[src/rtl/cfg_serial_loader.sv]
// Serial (cs_n/sclk/sdi) to parallel loader for the ADC config_reg write port.
// Frames of exactly ADDR_W+DATA_W bits produce one write; any other length pulses frame_err.
module cfg_serial_loader #(
  parameter int unsigned ADDR_W      = 3,
  parameter int unsigned DATA_W      = 16,
  parameter int unsigned SYNC_STAGES = 2
) (
  input  logic              clk,
  input  logic              reset,
  input  logic              cs_n,
  input  logic              sclk,
  input  logic              sdi,
  output logic              write,
  output logic [ADDR_W-1:0] address,
  output logic [DATA_W-1:0] data_in,
  output logic              busy,
  output logic              frame_err
);

  localparam int unsigned FRAME_BITS = ADDR_W + DATA_W;
  localparam logic [4:0]  FRAME_CNT  = 5'(FRAME_BITS);
  localparam logic [4:0]  CNT_MAX    = 5'd31;

  typedef enum logic [1:0] {
    IDLE,
    SHIFT,
    COMMIT
  } state_t;

  logic [SYNC_STAGES-1:0] cs_sync;
  logic [SYNC_STAGES-1:0] sclk_sync;
  logic [SYNC_STAGES-1:0] sdi_sync;
  logic                   cs_s;
  logic                   sclk_s;
  logic                   sdi_s;
  logic                   cs_d;
  logic                   sclk_d;
  logic                   cs_fall_q;
  logic                   cs_rise_q;
  logic                   sclk_rise_q;
  logic                   sdi_q;
  logic [FRAME_BITS-1:0]  shift;
  logic [4:0]             count;
  state_t                 state;

  assign cs_s   = cs_sync[SYNC_STAGES-1];
  assign sclk_s = sclk_sync[SYNC_STAGES-1];
  assign sdi_s  = sdi_sync[SYNC_STAGES-1];

  always_ff @(posedge clk or negedge reset) begin
    if (!reset) begin
      cs_sync   <= '1;
      sclk_sync <= '0;
      sdi_sync  <= '0;
    end else begin
      cs_sync   <= {cs_sync[SYNC_STAGES-2:0], cs_n};
      sclk_sync <= {sclk_sync[SYNC_STAGES-2:0], sclk};
      sdi_sync  <= {sdi_sync[SYNC_STAGES-2:0], sdi};
    end
  end

  // Edge pulses are registered (sdi travels alongside) so that the FSM's
  // registered write lands SYNC_STAGES+2 edges after cs_n is first sampled high.
  always_ff @(posedge clk or negedge reset) begin
    if (!reset) begin
      cs_d        <= 1'b1;
      sclk_d      <= 1'b0;
      cs_fall_q   <= 1'b0;
      cs_rise_q   <= 1'b0;
      sclk_rise_q <= 1'b0;
      sdi_q       <= 1'b0;
    end else begin
      cs_d        <= cs_s;
      sclk_d      <= sclk_s;
      cs_fall_q   <= cs_d & ~cs_s;
      cs_rise_q   <= ~cs_d & cs_s;
      sclk_rise_q <= sclk_s & ~sclk_d;
      sdi_q       <= sdi_s;
    end
  end

  always_ff @(posedge clk or negedge reset) begin
    if (!reset) begin
      state     <= IDLE;
      shift     <= '0;
      count     <= '0;
      write     <= 1'b0;
      address   <= '0;
      data_in   <= '0;
      busy      <= 1'b0;
      frame_err <= 1'b0;
    end else begin
      write     <= 1'b0;
      frame_err <= 1'b0;
      case (state)
        IDLE: begin
          busy <= 1'b0;
          if (cs_fall_q) begin
            state <= SHIFT;
            busy  <= 1'b1;
            count <= '0;
            shift <= '0;
          end
        end
        SHIFT: begin
          if (cs_rise_q) begin
            busy <= 1'b0;
            if (count == FRAME_CNT) begin
              state   <= COMMIT;
              write   <= 1'b1;
              address <= shift[FRAME_BITS-1 -: ADDR_W];
              data_in <= shift[DATA_W-1:0];
            end else begin
              state     <= IDLE;
              frame_err <= 1'b1;
            end
          end else if (sclk_rise_q) begin
            shift <= {shift[FRAME_BITS-2:0], sdi_q};
            if (count != CNT_MAX) begin
              count <= count + 5'd1;
            end
          end
        end
        COMMIT: begin
          // A new frame may start while the write strobe is still high.
          if (cs_fall_q) begin
            state <= SHIFT;
            busy  <= 1'b1;
            count <= '0;
            shift <= '0;
          end else begin
            state <= IDLE;
            busy  <= 1'b0;
          end
        end
        default: begin
          state <= IDLE;
          busy  <= 1'b0;
        end
      endcase
    end
  end

endmodule

[config.mk]
export PLATFORM = ihp-sg13g2
export DESIGN_NAME = cfg_serial_loader
export DESIGN_NICKNAME = d
export VERILOG_FILES = /design/src/rtl/cfg_serial_loader.sv
export SDC_FILE = /design/constraint.sdc
export NUM_CORES = 1
export LEC_CHECK = 0
export CORE_MARGIN = 20
export CORE_UTILIZATION = 55
export DETAILED_ROUTE_END_ITERATION = 10
export DONT_BUFFER_PORTS = 1
export PLACE_DENSITY = 0.76
export SETUP_SLACK_MARGIN = 0.1
export SYNTH_ARGS = -nofsm -noshare
export SYNTH_HDL_FRONTEND = slang
export SYNTH_SLANG_ARGS = --single-unit
export TNS_END_PERCENT = 50
[constraint.sdc]
create_clock -name clk -period 1.7 [get_ports clk]
set_input_delay 0.34 -clock clk [delete_from_list [all_inputs] [get_ports clk]]
set_output_delay 0.34 -clock clk [all_outputs]
set_load 0.01 [all_outputs]
[ihp-sg13g2_excerpts/config.mk]
# Excerpt of ihp-sg13g2/config.mk
# The design's config.mk overrides what is set with ?=.
export DONT_USE_CELLS += \
sg13g2_lgcp_1 \
sg13g2_sighold \
sg13g2_slgcp_1 \
sg13g2_dfrbp_2
export IO_PLACER_V ?= Metal2
export IO_PLACER_H ?= Metal3
export CORE_MARGIN ?= 17.5
export PLACE_DENSITY ?= 0.65
export MIN_ROUTING_LAYER    ?= Metal2
export MAX_ROUTING_LAYER    ?= Metal5
[ihp-sg13g2_excerpts/tech.lef]
# Excerpt of ihp-sg13g2/lef/sg13g2_tech.lef
LAYER Metal1
  TYPE ROUTING ;
  DIRECTION HORIZONTAL ;
  PITCH 0.42 ;
  WIDTH 0.16 ;
END Metal1
LAYER Metal2
  TYPE ROUTING ;
  DIRECTION VERTICAL ;
  PITCH 0.48 ;
  WIDTH 0.20 ;
END Metal2
LAYER Metal3
  TYPE ROUTING ;
  DIRECTION HORIZONTAL ;
  PITCH 0.42 ;
  WIDTH 0.20 ;
END Metal3
LAYER Metal4
  TYPE ROUTING ;
  DIRECTION VERTICAL ;
  PITCH 0.48 ;
  WIDTH 0.20 ;
END Metal4
LAYER Metal5
  TYPE ROUTING ;
  DIRECTION HORIZONTAL ;
  PITCH 0.42 ;
  WIDTH 0.20 ;
END Metal5
# Excerpt of ihp-sg13g2/lef/sg13g2_stdcell.lef
SITE CoreSite
  CLASS CORE ;
  SIZE 0.48 BY 3.78 ;
END CoreSite
[ihp-sg13g2_excerpts/setRC.tcl]
# Excerpt of ihp-sg13g2/setRC.tcl
# Resistance in kohm and capacitance in pF, per um of wire. Final timing uses extracted values instead.
set_layer_rc -layer Metal2 -resistance 2.53519E-03 -capacitance 1.69121E-04
set_layer_rc -layer Metal3 -resistance 1.54329E-03 -capacitance 1.82832E-04
set_layer_rc -layer Metal4 -resistance 6.31424E-04 -capacitance 1.66454E-04
set_layer_rc -layer Metal5 -resistance 6.84051E-04 -capacitance 8.57431E-05
set_wire_rc -signal -resistance 2.07259E-03 -capacitance 1.73072E-04
set_wire_rc -clock -resistance 2.48603E-03 -capacitance 1.44812E-04
[ihp-sg13g2_excerpts/cells.lib]
/* Parts of the Liberty data used for synthesis and timing (excerpt, values as in the source).
   Cells: for some kinds of gate, the type with the most total area after synthesis of the first
   run. Some cells of the worst setup path after synthesis of the first run are included. Some of
   that path's arcs have their delay table, in full. Further tables are examples, with their first
   few index points only. Everything else is left out. */
/* ihp-sg13g2/lib/sg13g2_stdcell_typ_1p20V_25C.lib */
library (sg13g2_stdcell_typ_1p20V_25C) {
  delay_model : table_lookup;
  capacitive_load_unit (1,pf);
  leakage_power_unit : "1pW";
  time_unit : "1ns";
  voltage_unit : "1V";
  nom_temperature : 25;
  nom_voltage : 1.2;
  operating_conditions (sg13g2_stdcell_typ_1p20V_25C) {
    process : 1;
    temperature : 25;
    voltage : 1.2;
  }
  power_lut_template (POWER_7x7ds1) {
    variable_1 : input_transition_time;
    variable_2 : total_output_net_capacitance;
  }
  lu_table_template (TIMING_DELAY_7x7ds1) {
    variable_1 : input_net_transition;
    variable_2 : total_output_net_capacitance;
  }
  power_lut_template (passive_POWER_7x1ds1) {
    variable_1 : input_transition_time;
  }
  cell (sg13g2_buf_8) {
    area : 23.5872;
    pin (X) {
      direction : "output";
      function : "A";
      timing () {
        related_pin : "A";
        timing_sense : positive_unate;
        timing_type : combinational;
        cell_rise (TIMING_DELAY_7x7ds1) {
          index_1 ("0.0186, 0.0966, 0.174, 0.3294, 0.6408, 1.263, 2.5074");
          index_2 ("0.001, 0.1872, 0.312, 0.5184, 0.864, 1.44, 2.4");
          values ( \
            "0.0558704, 0.128711, 0.172578, 0.244419, 0.365035, 0.565099, 0.898737", \
            "0.0936785, 0.167695, 0.211413, 0.283443, 0.403843, 0.604508, 0.938082", \
            "0.118276, 0.194256, 0.23788, 0.309986, 0.430223, 0.630608, 0.964049", \
            "0.153844, 0.234287, 0.277558, 0.348997, 0.468887, 0.668695, 1.00243", \
            "0.202884, 0.292883, 0.335451, 0.406911, 0.526009, 0.725633, 1.05896", \
            "0.269509, 0.377137, 0.419155, 0.489546, 0.608051, 0.806617, 1.13888", \
            "0.359444, 0.487487, 0.536873, 0.606497, 0.725066, 0.923544, 1.25452" \
          );
        }
      }
    }
    pin (A) {
      direction : "input";
      capacitance : 0.00856578;
    }
  }
  cell (sg13g2_dfrbpq_1) {
    area : 48.9888;
    cell_leakage_power : 510.516;
    pin (Q) {
      direction : "output";
      function : "IQ";
      timing () {
        related_pin : "CLK";
        timing_sense : non_unate;
        timing_type : rising_edge;
        cell_rise (TIMING_DELAY_7x7ds1) {
          index_1 ("0.0186, 0.0966, 0.174, 0.3294, 0.6408, 1.263, 2.5074");
          index_2 ("0.001, 0.0234, 0.039, 0.0648, 0.108, 0.18, 0.3");
          values ( \
            "0.156312, 0.221556, 0.264872, 0.336742, 0.456284, 0.655461, 0.98727", \
            "0.193883, 0.259702, 0.303134, 0.374646, 0.494267, 0.693571, 1.02603", \
            "0.219552, 0.28525, 0.328671, 0.400172, 0.519756, 0.718981, 1.05283", \
            "0.258003, 0.323679, 0.367198, 0.438686, 0.558207, 0.75734, 1.0894", \
            "0.313349, 0.378983, 0.422406, 0.494019, 0.613563, 0.812697, 1.14462", \
            "0.389671, 0.455303, 0.498808, 0.570266, 0.689911, 0.889149, 1.22102", \
            "0.492522, 0.55849, 0.601935, 0.673454, 0.793027, 0.992345, 1.32417" \
          );
        }
      }
    }
    pin (CLK) {
      direction : "input";
      capacitance : 0.00276968;
      internal_power () {
        rise_power (passive_POWER_7x1ds1) {
          index_1 ("0.0186, 0.0966, 0.174");
          values ( \
            "0.0110468, 0.0106605, 0.0106869" \
          );
        }
      }
    }
    pin (D) {
      direction : "input";
      capacitance : 0.00141962;
    }
    pin (RESET_B) {
      direction : "input";
      capacitance : 0.00508666;
    }
    ff (IQ,IQN) {
      clear : "RESET_B'";
      clocked_on : "CLK";
      next_state : "D";
    }
  }
  cell (sg13g2_mux2_1) {
    area : 18.144;
    cell_leakage_power : 246.339;
    pin (X) {
      direction : "output";
      function : "(!S*A0)+(S*A1)";
      internal_power () {
        related_pin : "S";
        rise_power (POWER_7x7ds1) {
          index_1 ("0.0186, 0.0966, 0.174");
          index_2 ("0.001, 0.0234");
          values ( \
            "0.00907677, 0.00945737", \
            "0.00898543, 0.00934673", \
            "0.00895423, 0.00924473" \
          );
        }
      }
    }
    pin (A0) {
      direction : "input";
      capacitance : 0.00278055;
    }
    pin (A1) {
      direction : "input";
      capacitance : 0.00288461;
    }
    pin (S) {
      direction : "input";
      capacitance : 0.00505031;
    }
  }
  cell (sg13g2_nand2_1) {
    area : 7.2576;
    cell_leakage_power : 81.2456;
    pin (Y) {
      direction : "output";
      function : "!(A*B)";
    }
    pin (A) {
      direction : "input";
      capacitance : 0.00288593;
    }
    pin (B) {
      direction : "input";
      capacitance : 0.00297812;
    }
  }
  cell (sg13g2_nand2_2) {
    area : 10.8864;
    pin (Y) {
      direction : "output";
      function : "!(A*B)";
      timing () {
        related_pin : "B";
        timing_sense : negative_unate;
        timing_type : combinational;
        cell_fall (TIMING_DELAY_7x7ds1) {
          index_1 ("0.0186, 0.0966, 0.174, 0.3294, 0.6408, 1.263, 2.5074");
          index_2 ("0.001, 0.0468, 0.078, 0.1296, 0.216, 0.36, 0.6");
          values ( \
            "0.0335398, 0.133185, 0.199677, 0.309473, 0.493418, 0.799786, 1.31017", \
            "0.0573555, 0.170153, 0.237361, 0.347459, 0.53152, 0.838136, 1.34871", \
            "0.0707263, 0.201703, 0.271956, 0.383336, 0.567648, 0.874229, 1.38559", \
            "0.0874377, 0.253501, 0.332187, 0.450887, 0.638709, 0.946017, 1.45676", \
            "0.109149, 0.33448, 0.431088, 0.567201, 0.771483, 1.08904, 1.60204", \
            "0.141235, 0.454795, 0.580609, 0.752435, 0.993675, 1.34648, 1.8855", \
            "0.190172, 0.620193, 0.797667, 1.02807, 1.33693, 1.76615, 2.37824" \
          );
        }
      }
    }
    pin (A) {
      direction : "input";
      capacitance : 0.00559162;
    }
    pin (B) {
      direction : "input";
      capacitance : 0.00571313;
    }
  }
  cell (sg13g2_o21ai_1) {
    area : 9.072;
    cell_leakage_power : 126.64;
    pin (Y) {
      direction : "output";
      function : "!((A1+A2)*B1)";
    }
    pin (A1) {
      direction : "input";
      capacitance : 0.00337155;
    }
    pin (A2) {
      direction : "input";
      capacitance : 0.0033406;
    }
    pin (B1) {
      direction : "input";
      capacitance : 0.00320963;
    }
  }
}
=== Yosys cells after proc, flatten, opt, wreduce, memory -nomap -nowiden ===
Index checks and enable logic that the tools add are counted.

* Register bits: 60
* Bits of input ports: 5
* Logic and storage cells: 64

* Add/sub/neg operators: 1
* Equality and inequality tests: 10
* Mux-type cells: 23
* Bitwise operators: 6
* Reduce and logical (&&, ||, !) cells: 7

{| class="wikitable"
|+ Operator list
! kind !! number
|-
| 2-to-1 mux 19 bit || 3
|-
| one-hot mux 19 bit (2 select lines) || 1
|-
| 2-to-1 mux 5 bit || 4
|-
| inequality test 2 bit, second input constant || 5
|-
| one-hot mux 5 bit (2 select lines) || 1
|-
| 2-to-1 mux 1 bit || 9
|-
| 2-to-1 mux 2 bit || 3
|-
| one-hot mux 2 bit (3 select lines) || 1
|-
| adder 5 x 1 -> 5 bit, second input constant || 1
|-
| equality test 5 bit, second input constant || 1
|-
| inequality test 5 bit, second input constant || 1
|-
| AND reduction 5 bit || 1
|-
| AND reduction 4 bit || 1
|-
| AND 1 bit || 3
|-
| inverter 1 bit || 3
|-
| AND reduction 3 bit || 1
|-
| equality test 2 x 1 -> 1 bit, second input constant || 1
|-
| equality test 2 bit, second input constant || 1
|-
| logical NOT 2 bit || 1
|-
| inequality test 2 x 1 -> 1 bit, second input constant || 1
|-
| one-hot mux 1 bit (2 select lines) || 1
|-
| AND reduction 2 bit || 1
|-
| nonzero test 2 bit || 1
|-
| OR reduction 2 bit || 1
|}

=== Depth between registers and ports, before layout ===
Gate-level depths: netlist of the first run.

* Depth after elaboration: 5
* Depth in mapped cells: 5
* Gate-level depth less buffers: 4

=== Worst setup path before layout of the first run ===
Ideal clock, no wire load.

* Path type: reg-to-reg
* From: register count[0]
* To: register address[2]
* Setup time: 122 ps
* Data arrival time: 834 ps
* Data required time: 1,578 ps
* Path slack: 744 ps
* Cell stages (with the launch flop): 6
* Clock period less this slack: 956 ps
* Cell sequence: dfrbpq_1 > nand2_2 > nor4_2 > and3_2 > buf_8 > mux2_1

* Word-level cells in the longest chain between the ends: 2

{| class="wikitable"
|+ RTL lines
! element !! line !! RTL
|-
| start: declaration || 43 || <nowiki>logic [4:0] count;</nowiki>
|-
| start signal: assignment || 120 || <nowiki>count <= count + 5'd1;</nowiki>
|-
| equality test 5 bit || 108 || <nowiki>if (count == FRAME_CNT) begin</nowiki>
|-
| AND reduction 3 bit (no source line) || n/a ||
|-
| end signal: assignment || 111 || <nowiki>address <= shift[FRAME_BITS-1 -: ADDR_W];</nowiki>
|-
| end: declaration || 14 || <nowiki>output logic [ADDR_W-1:0] address,</nowiki>
|}

No other way between the ends.
A chain may end at the register's enable or synchronous reset.

=== Worst setup path in the final report of the first run ===
* From: register count[0]
* To: register data_in[13]

* Word-level cells in the longest chain between the ends: 2

{| class="wikitable"
|+ RTL lines
! element !! line !! RTL
|-
| equality test 5 bit || 108 ||
|-
| AND reduction 3 bit (no source line) || n/a ||
|-
| end signal: assignment || 112 || <nowiki>data_in <= shift[DATA_W-1:0];</nowiki>
|-
| end: declaration || 15 || <nowiki>output logic [DATA_W-1:0] data_in,</nowiki>
|}

No other way between the ends.

=== Cells and area after synthesis of the first run, for the excerpt's cell types ===
{| class="wikitable"
|+ Instances and area
! library cell !! number !! total area (um^2)
|-
| dfrbpq_1 || 60 || 2,939.3
|-
| mux2_1 || 20 || 362.9
|-
| o21ai_1 || 22 || 199.6
|-
| nand2_1 || 23 || 166.9
|-
| buf_8 || 4 || 94.3
|-
| nand2_2 || 1 || 10.9
|-
| types not in the excerpt (18) || 57 || 475.4
|-
| all cells || 187 || 4,249.3
|}

=== Worst setup path after synthesis of the first run, arc by arc ===
Ideal clock, no wire load.

* Path type: reg-to-reg
* Clock arrival at the launching flip-flop: 0.0000 ns

{| class="wikitable"
|+ Arc by arc
! library cell !! pins !! transitions !! input transition (ns) !! load capacitance (pF) !! arc delay (ns)
|-
| dfrbpq_1 || CLK->Q || rise->rise || 0.0000 || 0.0222 || 0.2089
|-
| nand2_2 || B->Y || rise->fall || 0.0984 || 0.0054 || 0.0684
|-
| nor4_2 || D->Y || fall->rise || 0.0413 || 0.0081 || 0.1127
|-
| and3_2 || B->X || rise->rise || 0.1319 || 0.0174 || 0.1977
|-
| buf_8 || A->X || rise->rise || 0.0627 || 0.0510 || 0.0970
|-
| mux2_1 || S->X || rise->fall || 0.0402 || 0.0014 || 0.1491
|}

* Data arrival time: 0.8337 ns
* Data required time: 1.5782 ns
* Path slack: 0.7444 ns

==> results.ini, run 1 <==
[clocking]
clkTransAtPathRegs_ns = 0.03
cts.path.max_buffers = 2
postCtsSetupRepairBufs = 0
holdBufCountCts = 0
root_buffer = buf_4
cts_sinks = 60
clk_latency_ns = 0.32
cts_tree = built
htree_levels = 4
cts_resized = 0
numCtsBuffers = 17

[drt]
drt_iter0_drc = 78
routed_wl_um = 5378
vias = 1312
drtPass1Iterations = 4
via_per_inst = 6.278
metal4RoutedLength_um = 34
wl_metal2_um = 2892
wl_metal3_um = 2451
ant_nets = 0
drc = 0
avgRoutedWirePerCell_um = 25.73

[yosys]
synth_xor_area_share_pct = 0
yosysTopAreaCell = dfrbpq_1
syn_inst = 187
yosysSeqAreaShare_pct = 69.17
synth_comb_area_leader = simple AND/OR/NAND/NOR gates
ys_ff_latch = 60
yosys-top-cells-area = dfrbpq_1, mux2_1, o21ai_1, nand2_1, inv_1
synthMuxAreaShare_pct = 8.540
synth-simple-area-share_pct = 9.906
syn_area_um2 = 4249
synth_cell_types = 24
avgSynthCellArea_um2 = 22.72
yosysTopAreaCellShare_pct = 69.17
ys_warn_count = 1
synth_compound_area_share_pct = 6.746
synth_fp_nets = 192

[layout]
regArea_um2 = 2939
fin_area_um2 = 4601
nFillCells = 346
drive_gt1_share_pct = 11.96
areaGrowthSynthToFinish_pct = 8.284
final_cells = 209
final_cell_mix = dfrbpq_1, inv_1, nand2_1
antenna_cells = 0
multi_input_area_um2 = 1071
fin_util_pct = 63.34
final_common_cell = dfrbpq_1
nets = 212

[timing]
tightest_slew_ns = 0.3947
max_freq_ghz = 0.7862
clock_skew_ns = 0.003082
hold_viol = 0
maxSlewHeadroom_pct = 84.26
fin_crit_ns = 1.272
whs_ns = 0.04287
tns_ns = 0
drv_fanout = 1
setup_viol = 0
rsz0062_at_grt = no
final.period_utilization_pct = 74.82
drv_slew = 0

[floorplanning]
dieArea_um2 = 16360
fp.dieH_um = 127.9
core_um2 = 7265
num_tap_cells = 0
start_util_pct = 58.49
ios = 27
rows = 22
die_w_um = 127.9

[global_route]
antenna_found_initial = 0
grt_util_all_layers_pct = 5.112
overflow = 0
grt_max_degree = 61
grt_pass1_vias = 1433
grt_pass1_wl_um = 8798

[critical_path]
worstSetupPathType = reg2reg
worstPathMaxFanout = 8
crit_path_start_kind = flip-flop
rr_worst_depth = 5
arrival_ns = 1.48
endpoint_kind = flip-flop
required_ns = 1.91

[pwr]
leakage_nw = 194.7
peakVddDrop_v = 0.002725
comb_power_share_pct = 2.6
clockPowerShare_pct = 34.2
powerDensity_nw_per_um2 = 693.0
intPower_w = 0.002724
switching_share_pct = 14.57
seqPwrFrac_pct = 63.2
p_switching_w = 0.0004647

[place]
place_congestion = 0.4901
numPortBuffers = 0
place_inst = 188
dp_hpwl_um = 3606
placed_cell_area_um2 = 4188

[hold_path]
hold_class = in2reg
hold_path_depth = 0

[outcome]
violations = fanout limit
outcome = complete, but fails checks

[flow_run]
drv_cap = 0

[metal layers]
metal / GRT usage, % / share of wire [%] / vias up
Metal5: 0 / 0 / -
Metal4: 0 / 0.63 / 0
Metal3: 8.765 / 46 / 10
Metal2: 12.06 / 54 / 599
Metal1: - / - / 703
[area by class of cell]
class                           count  share of cell area [%]
Clock inverter                      4                  0.4732
Multi-Input combinational cell     98                   23.27
Clock buffer                       17                   8.517
Inverter                           23                   2.760
Sequential cell                    60                   63.88
Timing Repair Buffer                7                   1.104
[registers in the layout (all words and copies together), names as in the netlist, 2 cells and up]
signal and count:
state 2, shift 19, address 3, sdi_sync 2, sclk_sync 2, cs_sync 2, data_in 16, count 5
[cells in the mapped netlist]
library cell / instances
nor2_1: 2
nor2b_1: 5
nand4_1: 2
nand2_1: 23
nand2b_2: 1
nor3_1: 2
a21oi_1: 8
and3_1: 2
nor2_2: 1
inv_2: 1
nand3_1: 2
nor2b_2: 1
nand2b_1: 2
dfrbpq_1: 60
buf_8: 4
o21ai_1: 22
buf_2: 2
nand2_2: 1
and2_1: 1
a21oi_2: 1
and3_2: 1
inv_1: 22
nor4_2: 1
mux2_1: 20
[cells by family after synthesis]
kind of cell           after synthesis
AND/OR/NAND/NOR                     47
flip-flops                          60
AO/OA/AOI/OAI                       31
buffers and inverters               29
multiplexers                        20
[path summary, 6_finish.rpt]
| path | startpoint | to | slack (ns) |
|---|---|---|---|
| max in group asynchronous | reset | count[0]$_DFFE_PN0P_ | 1.55 |
| setup / recovery | count[0]$_DFFE_PN0P_ | data_in[13]$_DFFE_PN0P_ | 0.43 |
| setup reg to reg | count[0]$_DFFE_PN0P_ | data_in[13]$_DFFE_PN0P_ | 0.43 |
| min in group asynchronous | reset | sdi_sync[0]$_DFF_PN0_ | 0.12 |
| hold reg to reg | sdi_sync[0]$_DFF_PN0_ | sdi_sync[1]$_DFF_PN0_ | 0.19 |
| hold / removal | sclk | sclk_sync[0]$_DFF_PN0_ | 0.04 |
[worst max-delay path: stages, from the launching register on]
cell	delay [ns]
dfrbpq_1	0.24
nand2_2	0.08
nor4_2	0.13
and3_2	0.24
buf_1	0.24
mux2_1	0.22
[per-stage QoR]
stage          worst slack [ns]  total power [W]
2_1_floorplan            0.7445         0.002100
3_3_place_gp             0.4924         0.002108
3_5_place_dp             0.4185         0.002114
4_1_cts                  0.4199         0.003212
5_1_grt                  0.3331         0.003296
6_report                 0.4281         0.003189
[power groups by stage]
stage	sequential (W)	clock [W]	combinational [W]
6_report	0.00202	0.00109	0.0000822
5_1_grt	0.00202	0.00118	0.0000923
4_1_cts	0.00202	0.00111	0.0000823
3_5_place_dp	0.00203	0	0.0000810
3_3_place_gp	0.00203	0	0.0000791
2_1_floorplan	0.00202	0	0.0000769
(Power assumes the default switching activity.)
==> inputs of run 2 (changes only) <==
--- a/config.mk
+++ b/config.mk
@@ -6,10 +6,10 @@
 export NUM_CORES = 1
 export LEC_CHECK = 0
 export CORE_MARGIN = 20
-export CORE_UTILIZATION = 55
+export CORE_UTILIZATION = 54
 export DETAILED_ROUTE_END_ITERATION = 10
 export DONT_BUFFER_PORTS = 1
-export PLACE_DENSITY = 0.76
+export PLACE_DENSITY = 0.78
 export SETUP_SLACK_MARGIN = 0.1
 export SYNTH_ARGS = -nofsm -noshare
 export SYNTH_HDL_FRONTEND = slang
==> constraint.sdc (replaced) <==
create_clock -name clk -period 1.05 [get_ports clk]
set_input_delay 0.21 -clock clk [delete_from_list [all_inputs] [get_ports clk]]
set_output_delay 0.21 -clock clk [all_outputs]
set_load 0.01 [all_outputs]
==> run 2 against run 1 <==
  * The flow finishes with violations (hold timing, fanout limit)
  * Flip-flop and latch count stayed put
  * Combinational power rose to 2.7 times the previous value
  * Via count is 7.2% higher
  * Critical path depth unchanged
  * Utilization rose by 3.1 points
  * Register-to-register slack lost 0.39 ns
  * Count of clock-buffer cells in the layout unchanged
  * Die area grew 1.3%
  * Worst setup slack got worse by 0.39 ns
  * Hold slack worse by 0.055 ns
  * Maximum frequency grew 25%
  * Clock skew down 0.00083 ns
==> results.ini, run 2 (synthesized netlist as in run 1, its figures left out) <==
[global_route]
grt_util_all_layers_pct = 5.267  ; +0.16 points
grt_pass1_vias = 1404  ; -2.0%
grt_max_degree = 55  ; -9.8%
grt_pass1_wl_um = 9086  ; +3.3%
antenna_found_initial = 0  ; unchanged
overflow = 0  ; unchanged

[pwr]
leakage_nw = 193.0  ; -0.87%
powerDensity_nw_per_um2 = 1074  ; +55%
peakVddDrop_v = 0.01002  ; +270%

[floorplanning]
start_util_pct = 57.86  ; -0.64 points
num_tap_cells = 0  ; unchanged
fp.dieH_um = 128.7  ; +0.64%
ios = 27  ; unchanged
rows = 22  ; unchanged
die_w_um = 128.7  ; +0.64%
core_um2 = 7345  ; +1.1%
dieArea_um2 = 16570  ; +1.3%

[critical_path]
critPathMaxStageDelay_ns = 0.23  ; about the same
required_ns = 1.25  ; -0.66 ns
cp_slowest_cell = and3_2
worstPathMaxFanout = 6  ; -2
endpoint_kind = flip-flop
arrival_ns = 1.22  ; -0.26 ns
worstSetupPathType = reg2reg
crit_chain = inv_4 -> nor4_2 -> and3_2 -> buf_8 -> mux2_1
crit_path_start_kind = flip-flop

[drt]
metal4RoutedLength_um = 161  ; +370%
vias = 1407  ; +7.2%
wl_metal3_um = 2455  ; +0.16%
drc = 0  ; unchanged
drtPass1Iterations = 4  ; unchanged
ant_nets = 0  ; unchanged
via_per_inst = 6.144  ; -2.1%
avgRoutedWirePerCell_um = 25.09  ; -2.5%
top_layer_used = Metal4
drt_iter0_drc = 77  ; -1.3%
routed_wl_um = 5746  ; +6.8%
wl_metal2_um = 3129  ; +8.2%

[flow_run]
drv_cap = 0  ; unchanged

[layout]
final_cells = 229  ; +9.6%
final_common_cell = dfrbpq_1
drive_gt1_share_pct = 17.03  ; +5.1 points
top_register = shift
nFillCells = 311  ; -10%
fin_util_pct = 66.40  ; +3.1 points
antenna_cells = 0  ; unchanged
areaGrowthSynthToFinish_pct = 14.77
nets = 232  ; +9.4%
largest_registers = shift (19), data_in (16), count (5)
largest_reg_flops = 19  ; unchanged
final_cell_mix = dfrbpq_1, inv_1, nand2_1

[timing]
rsz0062_at_grt = yes
fin_crit_ns = 1.015  ; -0.2565 ns
whs_ns = -0.01235  ; -0.05522 ns
final.period_utilization_pct = 96.70  ; +22 points
tightest_slew_ns = 0.4423  ; +0.04754 ns
setup_viol = 0  ; unchanged
clock_skew_ns = 0.002257  ; -0.0008251 ns
maxSlewHeadroom_pct = 82.36  ; -1.9 points
drv_slew = 0  ; unchanged
drv_fanout = 2  ; +1
hold_viol = 36  ; +36
max_freq_ghz = 0.9849  ; +25%
setup_ws_ns = 0.03466  ; -0.3935 ns

[clocking]
clk_latency_ns = 0.32  ; about the same
htree_levels = 4  ; unchanged
root_buffer = buf_4
numCtsBuffers = 17  ; unchanged
cts_sinks = 60  ; unchanged
cts_tree = built
clkTransAtPathRegs_ns = 0.03  ; about the same
cts.path.max_buffers = 2  ; unchanged

[place]
dpl_worst_slack_ns = -0.01563  ; -0.4341 ns
numPortBuffers = 0  ; unchanged
dp_hpwl_um = 3917  ; +8.6%
place_inst = 196  ; +4.3%
place_congestion = 0.4953  ; +1.1%

[hold_path]
hold_class = in2async

[outcome]
violations = hold timing, fanout limit
outcome = complete, but fails checks

## run 2: cell types whose count changed in the layout (fill, tap and decap cells not counted), moves of 3 or more
cell           change
dlygate4sd3_1      +5
buf_8              +3
buf_2              +4
buf_1              +6
dfrbpq_1           -3
dfrbpq_2           +3
## run 2: cell type report
class,instances,area (um^2),area share [%]
Clock inverter,4,21.77,0.4464
Multi-Input combinational cell,98,1076,22.06
Sequential cell,60,2945,60.38
Timing Repair Buffer,27,312.1,6.399
Inverter,23,130.6,2.679
Clock buffer,17,391.9,8.036
## run 2: through the flow
stage          hold WS, ns  total power [W]  cell area (um^2)  setup TNS, ns
6_report          -0.01235         0.005236              4877              0
5_1_grt           -0.01149         0.005396              4877       -0.01749
4_1_cts           0.004192         0.005241              4794              0
3_5_place_dp        0.1842         0.003448              4258       -0.06216
3_3_place_gp        0.1842         0.003435              4258              0
2_1_floorplan       0.1836         0.003400              4249              0
## run 2: path summary, 6_finish.rpt
path                                       from                     end  depth (start not counted)  slack, ns
max in group asynchronous                 reset    count[0]$_DFFE_PN0P_                          1       0.26
max reg2reg                count[4]$_DFFE_PN0P_  data_in[5]$_DFFE_PN0P_                          5       0.03
min                                       reset   shift[15]$_DFFE_PN0P_                          0      -0.01
min reg2reg                cs_sync[0]$_DFF_PN1_    cs_sync[1]$_DFF_PN1_                          0       0.19
max                        count[4]$_DFFE_PN0P_  data_in[5]$_DFFE_PN0P_                          5       0.03
min in group clk           cs_sync[0]$_DFF_PN1_    cs_sync[1]$_DFF_PN1_                          0       0.19
## run 2: what timing repair did
| action | 4_1_cts | 5_1_grt |
|---|---|---|
| pin swaps | 2 | 5 |
| setup buffers | 2 | 5 |
| hold buffers | 4 | 1 |
| hold endpoints to repair | 10 | 17 |
| setup endpoints to repair | 34 | 41 |
| resized for setup | 7 | 11 |
## run 2: metal layers
layer	vias to the layer above	track usage [%]
Metal1	752	-
Metal2	622	13.37
Metal3	33	8.198
Metal4	0	0.1444
Metal5	-	0
## run 2: power breakdown
| part | switching [W] | internal, W | total [W] |
|---|---|---|---|
| clock network | 0.000609 | 0.00115 | 0.00176 |
| logic | 0.000126 | 0.0000964 | 0.000222 |
| registers | 0.0000445 | 0.00321 | 0.00325 |
## run 2: worst max-delay path, delay by kind of cell (launching register included)
family	cells	cell delay, ns
mux	1	0.16
simple gates	2	0.38
buf+inv	2	0.15
flops	1	0.21
==> inputs of run 3 (changes only) <==
==> constraint.sdc (replaced) <==
create_clock -name clk -period 1.05 [get_ports clk]
set_input_delay 0.315 -clock clk [delete_from_list [all_inputs] [get_ports clk]]
set_output_delay 0.315 -clock clk [all_outputs]
set_load 0.01 [all_outputs]
==> run 3 against run 2 <==
  * The run ends with fanout limit unresolved
  * Die area stayed put
  * Sequential power is essentially flat
  * Global-route usage shrank 0.063 points
  * Count of clock-buffer cells in the layout is the same
  * Register-to-register slack barely moved
==> results.ini, run 3 (synthesized netlist as in run 1, its figures left out) <==
[floorplanning]
rows = 22  ; unchanged
start_util_pct = 57.86  ; unchanged
dieArea_um2 = 16570  ; unchanged
die_w_um = 128.7  ; unchanged
fp.dieH_um = 128.7  ; unchanged
num_tap_cells = 0  ; unchanged
core_um2 = 7345  ; unchanged
ios = 27  ; unchanged

[timing]
drv_slew = 0  ; unchanged
whs_ns = 0.03671  ; +0.04906 ns
hold_viol = 0  ; -100%
max_freq_ghz = 0.9861  ; +0.12%
fin_crit_ns = 1.014  ; -0.001257 ns
drv_fanout = 1  ; -1
rsz0062_at_grt = yes
tightest_slew_ns = 0.1862  ; -0.2560 ns
clock_skew_ns = 0.002357  ; +0.00009978 ns
setup_viol = 0  ; unchanged
tns_ns = 0  ; unchanged
final.period_utilization_pct = 96.58  ; -0.12 points
maxSlewHeadroom_pct = 92.57  ; +10 points

[layout]
areaGrowthSynthToFinish_pct = 13.62
antenna_cells = 0  ; unchanged
largest_reg_flops = 19  ; unchanged
fin_area_um2 = 4828  ; -1.0%
largest_registers = shift (19), data_in (16), count (5)
drive_gt1_share_pct = 17.26  ; +0.23 points
nets = 229  ; -1.3%
final_cell_mix = dfrbpq_1, inv_1, nand2_1
fin_util_pct = 65.74  ; -0.67 points
top_register = shift
final_common_cell = dfrbpq_1

[drt]
wl_metal2_um = 3201  ; +2.3%
avgRoutedWirePerCell_um = 25.38  ; +1.2%
drtPass1Iterations = 4  ; unchanged
drc = 0  ; unchanged
wl_metal3_um = 2405  ; -2.0%
vias = 1381  ; -1.8%
ant_nets = 0  ; unchanged
via_per_inst = 6.111  ; -0.54%
metal4RoutedLength_um = 129  ; -20%
drt_iter0_drc = 88  ; +14%
routed_wl_um = 5736  ; -0.17%

[critical_path]
arrival_ns = 1.22  ; about the same
rrSetupSlack_ns = 0.04  ; about the same
crit_chain = inv_4 -> nor4_2 -> and3_2 -> buf_8 -> mux2_1
required_ns = 1.25  ; about the same
endpoint_kind = flip-flop
worstSetupPathType = reg2reg
worstPathMaxFanout = 6  ; unchanged
timing.rr.end = data_in[5]$_DFFE_PN0P_
cp_slowest_cell = and3_2
regToRegStartpoint = count[4]$_DFFE_PN0P_
rr_worst_depth = 5  ; unchanged
crit_path_start_kind = flip-flop
critPathMaxStageDelay_ns = 0.23  ; about the same

[global_route]
grt_util_all_layers_pct = 5.205  ; -0.063 points
grt_use_metal3_pct = 8.154  ; -0.044 points
overflow = 0  ; unchanged
use_metal2_pct = 13.14  ; -0.23 points
grt_max_degree = 61  ; +11%
grt_pass1_wl_um = 9000  ; -0.95%
use_metal4_pct = 0.1444  ; unchanged
grt_busiest_layer = Metal2
antenna_found_initial = 0  ; unchanged
grt_pass1_vias = 1394  ; -0.71%

[clocking]
root_buffer = buf_4
cts_sinks = 60  ; unchanged
cts.path.max_buffers = 2  ; unchanged
htree_levels = 4  ; unchanged
numCtsBuffers = 17  ; unchanged
clk_latency_ns = 0.32  ; about the same
cts_tree = built
clkTransAtPathRegs_ns = 0.03  ; about the same

[place]
numPortBuffers = 0  ; unchanged
placed_cell_area_um2 = 4258  ; unchanged
dp_hpwl_um = 3917  ; unchanged
place_congestion = 0.4953  ; unchanged

[pwr]
switching_share_pct = 14.73  ; -0.15 points
total_power_w = 0.005221  ; -0.29%
clockPowerShare_pct = 33.8  ; about the same
comb_power_share_pct = 3.9  ; -0.3 points
seqPwrFrac_pct = 62.3  ; +0.2 points
powerDensity_nw_per_um2 = 1081  ; +0.72%
leakage_nw = 195.4  ; +1.2%
p_switching_w = 0.0007689  ; -1.3%
intPower_w = 0.004452  ; -0.12%
peakVddDrop_v = 0.01002  ; about the same

[outcome]
outcome = complete, but fails checks
violations = fanout limit

[hold_path]
hp-start = cs_n
hold_path_depth = 1
hold_end = cs_sync[0]$_DFF_PN1_
hold_class = in2reg

[flow_run]
drv_cap = 0  ; unchanged

-- run 3: area by class of cell --
type	instances	area, um^2
Sequential cell	60	2945
Fill cell	313	2517
Multi-Input combinational cell	98	1076
Clock buffer	17	391.9
Timing Repair Buffer	24	263.1
Inverter	23	130.6
Clock inverter	4	21.77
-- run 3: metal layers --
| metal | share of wire, % | vias up |
|---|---|---|
| Metal1 | - | 745 |
| Metal2 | 56 | 612 |
| Metal3 | 42 | 24 |
| Metal4 | 2.2 | 0 |
| Metal5 | 0 | - |
-- run 3: timing repair --
action,CTS,global route
resized for setup,7,11
setup buffers,2,5
endpoints found under the hold margin,1,1
pin swaps,2,5
endpoints found under the setup margin,34,41
hold buffers,1,1
-- run 3: worst max-delay path by stage --
stage                              start                 endpoint  slack, ns  depth (start not counted)
global placement    count[4]$_DFFE_PN0P_   data_in[8]$_DFFE_PN0P_       0.07                          5
detailed placement  count[4]$_DFFE_PN0P_   data_in[8]$_DFFE_PN0P_      -0.02                          5
finish              count[4]$_DFFE_PN0P_   data_in[5]$_DFFE_PN0P_       0.04                          5
floorplan           count[0]$_DFFE_PN0P_   address[2]$_DFFE_PN0P_       0.10                          5
global route        count[4]$_DFFE_PN0P_  data_in[10]$_DFFE_PN0P_     -0.006                          5
CTS                 count[1]$_DFFE_PN0P_   data_in[5]$_DFFE_PN0P_       0.02                          5
-- run 3: power by group through the flow --
| stage | Clock [W] | Combinational, W | Sequential [W] |
|---|---|---|---|
| floorplan | 0 | 0.000124 | 0.00328 |
| global placement | 0 | 0.000164 | 0.00327 |
| detailed placement | 0 | 0.000173 | 0.00328 |
| CTS | 0.00180 | 0.000183 | 0.00325 |
| global route | 0.00189 | 0.000228 | 0.00326 |
| finish | 0.00176 | 0.000206 | 0.00325 |
-- run 3: through the flow --
stage          setup WS, ns  cells
2_1_floorplan        0.1004    187
3_3_place_gp        0.07261    196
3_5_place_dp       -0.01563    196
4_1_cts             0.02203    220
5_1_grt           -0.006075    226
6_report            0.03592    226
-- run 3: worst max-delay path: cells and delay by family, from the launching register on --
kind          cells  cell delay (ns)
flops             1             0.21
mux               1             0.16
simple gates      2             0.38
buf+inv           2             0.15
